--- src/rtl/rr_arbiter4.sv ---
// Four-requester round-robin arbiter with a rotating priority pointer and a
// programmable hold limit. Outputs are registered; a grant is held while its
// owner keeps requesting, and is forcibly handed off after MAX_HOLD cycles if
// another requester is waiting.
module rr_arbiter4 #(
  parameter int unsigned MAX_HOLD = 8
) (
  input  logic       clk,
  input  logic       rst,
  input  logic [3:0] req,
  output logic [3:0] gnt,
  output logic [1:0] gnt_idx,
  output logic       gnt_valid
);

  typedef enum logic [0:0] {StIdle, StGrant} state_e;

  // Last hold_cnt value before the limit trips; unused when the limit is off.
  localparam bit         HoldEn   = (MAX_HOLD != 0);
  localparam logic [7:0] HoldLast = HoldEn ? 8'(MAX_HOLD - 1) : 8'd0;

  state_e     r_state;
  logic [3:0] r_gnt;
  logic [1:0] r_idx;
  logic       r_valid;
  logic [1:0] r_ptr;
  logic [7:0] r_hold_cnt;

  logic [3:0] w_others;
  logic       w_own_req;
  logic       w_limit;
  logic       w_release;
  logic [3:0] w_scan_vec;
  logic [1:0] w_scan_start;
  logic       w_win_found;
  logic [1:0] w_win_idx;

  // Release decision for the current owner and selection of the scan inputs.
  always_comb begin
    w_others     = req & ~r_gnt;
    w_own_req    = req[r_idx];
    w_limit      = HoldEn && (r_hold_cnt == HoldLast);
    w_release    = (r_state == StGrant) && (!w_own_req || (w_limit && (|w_others)));
    // In IDLE scan the raw request from ptr; on release skip the old owner.
    w_scan_vec   = (r_state == StIdle) ? req : w_others;
    w_scan_start = (r_state == StIdle) ? r_ptr : 2'(r_idx + 2'd1);
  end

  // Rotating priority scan: first set bit at offset 0..3 from the start wins.
  always_comb begin
    w_win_found = 1'b0;
    w_win_idx   = w_scan_start;
    // Walk from the farthest offset down so the nearest set bit is kept.
    for (int i = 3; i >= 0; i--) begin
      if (w_scan_vec[w_scan_start + 2'(i)]) begin
        w_win_found = 1'b1;
        w_win_idx   = w_scan_start + 2'(i);
      end
    end
  end

  // Arbitration FSM with registered grant outputs.
  always_ff @(posedge clk or posedge rst) begin
    if (rst) begin
      r_state    <= StIdle;
      r_gnt      <= 4'b0000;
      r_idx      <= 2'd0;
      r_valid    <= 1'b0;
      r_ptr      <= 2'd0;
      r_hold_cnt <= 8'd0;
    end else begin
      case (r_state)
        StIdle: begin
          if (w_win_found) begin
            r_state    <= StGrant;
            r_gnt      <= 4'(4'b0001 << w_win_idx);
            r_idx      <= w_win_idx;
            r_valid    <= 1'b1;
            r_hold_cnt <= 8'd0;
          end
        end
        StGrant: begin
          if (w_release) begin
            r_ptr      <= 2'(r_idx + 2'd1);
            r_hold_cnt <= 8'd0;
            if (w_win_found) begin
              // Direct handoff, no idle cycle between owners.
              r_gnt <= 4'(4'b0001 << w_win_idx);
              r_idx <= w_win_idx;
            end else begin
              r_state <= StIdle;
              r_gnt   <= 4'b0000;
              r_idx   <= 2'd0;
              r_valid <= 1'b0;
            end
          end else if (w_limit) begin
            // Sole requester at the limit keeps the grant; restart the count.
            r_hold_cnt <= 8'd0;
          end else if (r_hold_cnt != 8'hFF) begin
            r_hold_cnt <= r_hold_cnt + 8'd1;
          end
        end
        default: begin
          r_state <= StIdle;
        end
      endcase
    end
  end

  assign gnt       = r_gnt;
  assign gnt_idx   = r_idx;
  assign gnt_valid = r_valid;

endmodule
--- config.mk ---
export PLATFORM = asap7
export DESIGN_NAME = rr_arbiter4
export DESIGN_NICKNAME = d
export VERILOG_FILES = /design/src/rtl/rr_arbiter4.sv
export SDC_FILE = /design/constraint.sdc
export NUM_CORES = 1
export LEC_CHECK = 0
export BUFFER_PORTS_ARGS = -buffer_cell BUFx2_ASAP7_75t_R
export CORE_ASPECT_RATIO = 0.9
export CORE_MARGIN = 2
export CORE_UTILIZATION = 27
export CORNER = BC
export CTS_BUF_LIST = BUFx16f_ASAP7_75t_R
export DETAILED_ROUTE_END_ITERATION = 10
export PLACE_DENSITY = 0.42
export SYNTH_ARGS = -nofsm -noshare
export SYNTH_HDL_FRONTEND = slang
export SYNTH_SLANG_ARGS = --single-unit
--- constraint.sdc ---
# times in ps, capacitances in fF
create_clock -name clk -period 480 [get_ports clk]
set_input_delay 96 -clock clk [delete_from_list [all_inputs] [get_ports clk]]
set_output_delay 96 -clock clk [all_outputs]
set_load 1 [all_outputs]
==> flow_summary_export.csv <==
group,metric,value,unit
logic_synthesis,synth_comb_area_leader,"compound AO/OA/AOI/OAI gates",
cts,postCtsSetupRepairBufs,0,
cts,clk_pin_slew,8,ps
logic_synthesis,seq_area_frac_synth,0.350,
pwr,p_int,0.233,mW
pwr,p_seq_frac,0.260,
global_routing,grt_usage,0.0337,
setup_path,critPathArrivalTime,288,ps
timing,final-hold-violation-count,0,
placement,dp_cells,223,
hold_path,min_from,"r_ptr[1]",
setup_path,worst_path_max_delay_cell,"DFFASRHQNx1",
timing,tns,0,ps
global_routing,grt_pass1_wl,688,microns
detailed_routing,final_antenna_net_count,0,
timing,fin_crit,274,ps
timing,slew_headroom,0.588,
hold_path,holdPathEnd,"r_ptr[1]",
timing,worst_pin_slew,132,ps
cells_and_area,antenna_cells,0,
detailed_routing,wl_m4,37,microns
detailed_routing,top_layer,"M5",
cts,cts-resized-gates,0,
pwr,leakage,11.0,nW
timing,timing.fmax,3.65,GHz
cells_and_area,syn2layout_area_growth,18.6,%
detailed_routing,vias_per_cell,6.64,
setup_path,cp_num_buf_inv,0,
logic_synthesis,synthAdderAreaFrac,0,
cells_and_area,drive_gt1_frac,0.266,
flow_run,drv_cap,0,
setup_path,worstSetupPathType,"reg -> reg",
detailed_routing,drtIter0Drc,61,
detailed_routing,drc,0,
hold_path,hold_depth,1,
cts,clk_latency,29,ps
detailed_routing,drt_first_pass_iters,2,
timing,setup_viol,0,
logic_synthesis,syn_avg_cell_area,0.135,sq um
logic_synthesis,synth_xor_area_frac,0.0165,
placement,dp_hpwl,327,microns
timing,rsz0062_at_grt,"false",
setup_path,timing.rr.end,"r_hold_cnt[5]",
run_status,status,"finished, final reports clean",
detailed_routing,drt-total-wl,435,microns
global_routing,grt_overflow,0,
die,die_width,13.0,microns
cts,cts_max_path_buffers,2,
pwr,p_per_area,17000,nW/um^2
timing,finalCritPeriodShare,0.571,
cts,hold_buffers,0,
die,die_y,12.1,microns
logic_synthesis,yosys_warnings,1,
cells_and_area,layout_commonest_cell,"INVx1",
logic_synthesis,syn-cell-area,19.5,sq um
setup_path,required,494,ps
logic_synthesis,yosysUniqueCellTypes,34,
setup_path,cp_max_fo,22,
setup_path,ff2ff_setup_slack,206,ps
pwr,clkPwrFrac,0.211,
logic_synthesis,synth-simple-area-share,0.226,
detailed_routing,wl_m3,186,microns
placement,place_congestion,0.573,
cells_and_area,layout.nets,176,
pwr,power.total,0.394,mW
timing,skew,1.47,ps
die,dieArea,156,sq um
setup_path,critPathLaunchType,"flip-flop",
pwr,comb_power_share,0.529,
setup_path,cp-end-kind,"flip-flop",
setup_path,crit_chain,"OA21x2, OR4x1, OR2x2, OA211x2, OAI22x1",
pwr,switchingPower,0.160,mW
cells_and_area,fin_cells,227,
cts,cts_tree,"built",
die,core,69.3,sq um
placement,port_buffers,12,
setup_path,cpLargestDelayFamily,"flip-flops",
cells_and_area,layout_common_cells,"20 x INVx1, 18 x DFFASRHQNx1, 18 x TIEHIx1",
detailed_routing,wl_m2,202,microns
die,start_util,0.281,
logic_synthesis,ys_ff_latch,18,
cts,cts_made_buffers,3,
logic_synthesis,syn_inst,144,
die,ios,13,
cts,clock-sinks,18,
die,rows,29,
timing,final_max_slew_viol_count,0,
cells_and_area,nFillCells,339,
cts,root_buffer,"BUFx16f",
global_routing,grt_pass1_vias,1340,
logic_synthesis,synth-compound-area-share,0.325,
pwr,vdd_drop_max,3.50,mV
setup_path,cpPeakStageDelay,91,ps
detailed_routing,wire_per_inst,1.92,microns
global_routing,grt_max_degree,23,
pwr,switching_share,0.408,
cts,htreeDepth,1,
hold_path,hp-class,"reg -> reg",
setup_path,reg2reg_depth,5,
setup_path,r2r_start,"r_state",
detailed_routing,num_vias,1507,
## cell families after synthesis
| group | after synthesis |
|---|---|
| compound gates | 51 |
| xor+xnor | 2 |
| buf+inv | 28 |
| flops | 18 |
| other cells | 1 |
| simple gates | 44 |
## worst max-delay path by stage
stage	from	end	slack (ps)	cells past startpoint
detailed placement	req[2]	r_hold_cnt[5]	208	6
finish	r_state	r_hold_cnt[5]	206	5
floorplan	req[2]	r_hold_cnt[5]	238	7
CTS	r_state	r_hold_cnt[5]	209	5
global placement	req[2]	r_hold_cnt[5]	210	6
global route	r_state	r_hold_cnt[5]	200	5
## stage by stage
stage / util / hold slack [ps] / setup slack [ps] / instance area, sq um
floorplan: - / 40.9 / 238 / 20.2
global placement: 0.319 / 43.5 / 210 / 22.1
detailed placement: 0.319 / 43.6 / 208 / 22.1
CTS: 0.333 / 44.1 / 209 / 23.1
global route: 0.333 / 45.0 / 200 / 23.1
finish: 0.333 / 43.6 / 206 / 23.1
## area by class of cell
cell class / count / area [sq um] / share of cell area
multi-input cells: 97 / 11.1 / 0.478
flip-flops and latches: 18 / 6.82 / 0.295
well taps: 58 / 1.69 / 0.0731
clock buffers: 3 / 0.962 / 0.0416
repair buffers: 12 / 0.875 / 0.0378
inverters: 20 / 0.875 / 0.0378
tie cells: 18 / 0.787 / 0.0340
clock inverters: 1 / 0.0583 / 0.00252
## registers in the layout, indices dropped and copies added, names as in the netlist
| signal | flops |
|---|---|
| gnt | 4 |
| r_ptr | 2 |
| r_state | 1 |
| gnt_valid | 1 |
| r_hold_cnt | 8 |
| gnt_idx | 2 |
## metal layers
metal / vias to the layer above / GRT usage
M1: 561 / -
M2: 850 / 0.0867
M3: 85 / 0.0585
M4: 11 / 0.0146
M5: 0 / 0.00512
M6: 0 / 0
M7: - / 0
## cell usage after synthesis (all sizes together)
library cell	number	share of area
INV	20	0.045
DFFASRHQN	18	0.35
AO32	11	0.066
NAND2	11	0.049
OA21	10	0.052
AO21	8	0.036
BUF	8	0.036
OR3	7	0.041
AND3	6	0.027
OR4	5	0.026
AND2	4	0.018
NOR2	4	0.018
OA211	4	0.024
AOI211	3	0.027
NOR3	3	0.025
OAI21	3	0.018
AO221	2	0.015
AO22	2	0.013
AO31	2	0.024
AOI21	2	0.012
OR5	2	0.012
AND4	1	0.0052
AO211	1	0.012
AOI221	1	0.010
AOI22	1	0.0075
OAI22	1	0.0075
OR2	1	0.0045
TIEHI	1	0.0022
XNOR2	1	0.0082
XOR2	1	0.0082
## power by group through the flow
stage	Combinational (mW)	Sequential [mW]	Clock (mW)
6_report	0.208	0.102	0.0832
5_1_grt	0.218	0.104	0.0859
4_1_cts	0.209	0.102	0.0844
3_5_place_dp	0.208	0.103	0
3_3_place_gp	0.210	0.103	0
2_1_floorplan	0.192	0.0918	0
Note: power is estimated with default switching activity, not from simulation.
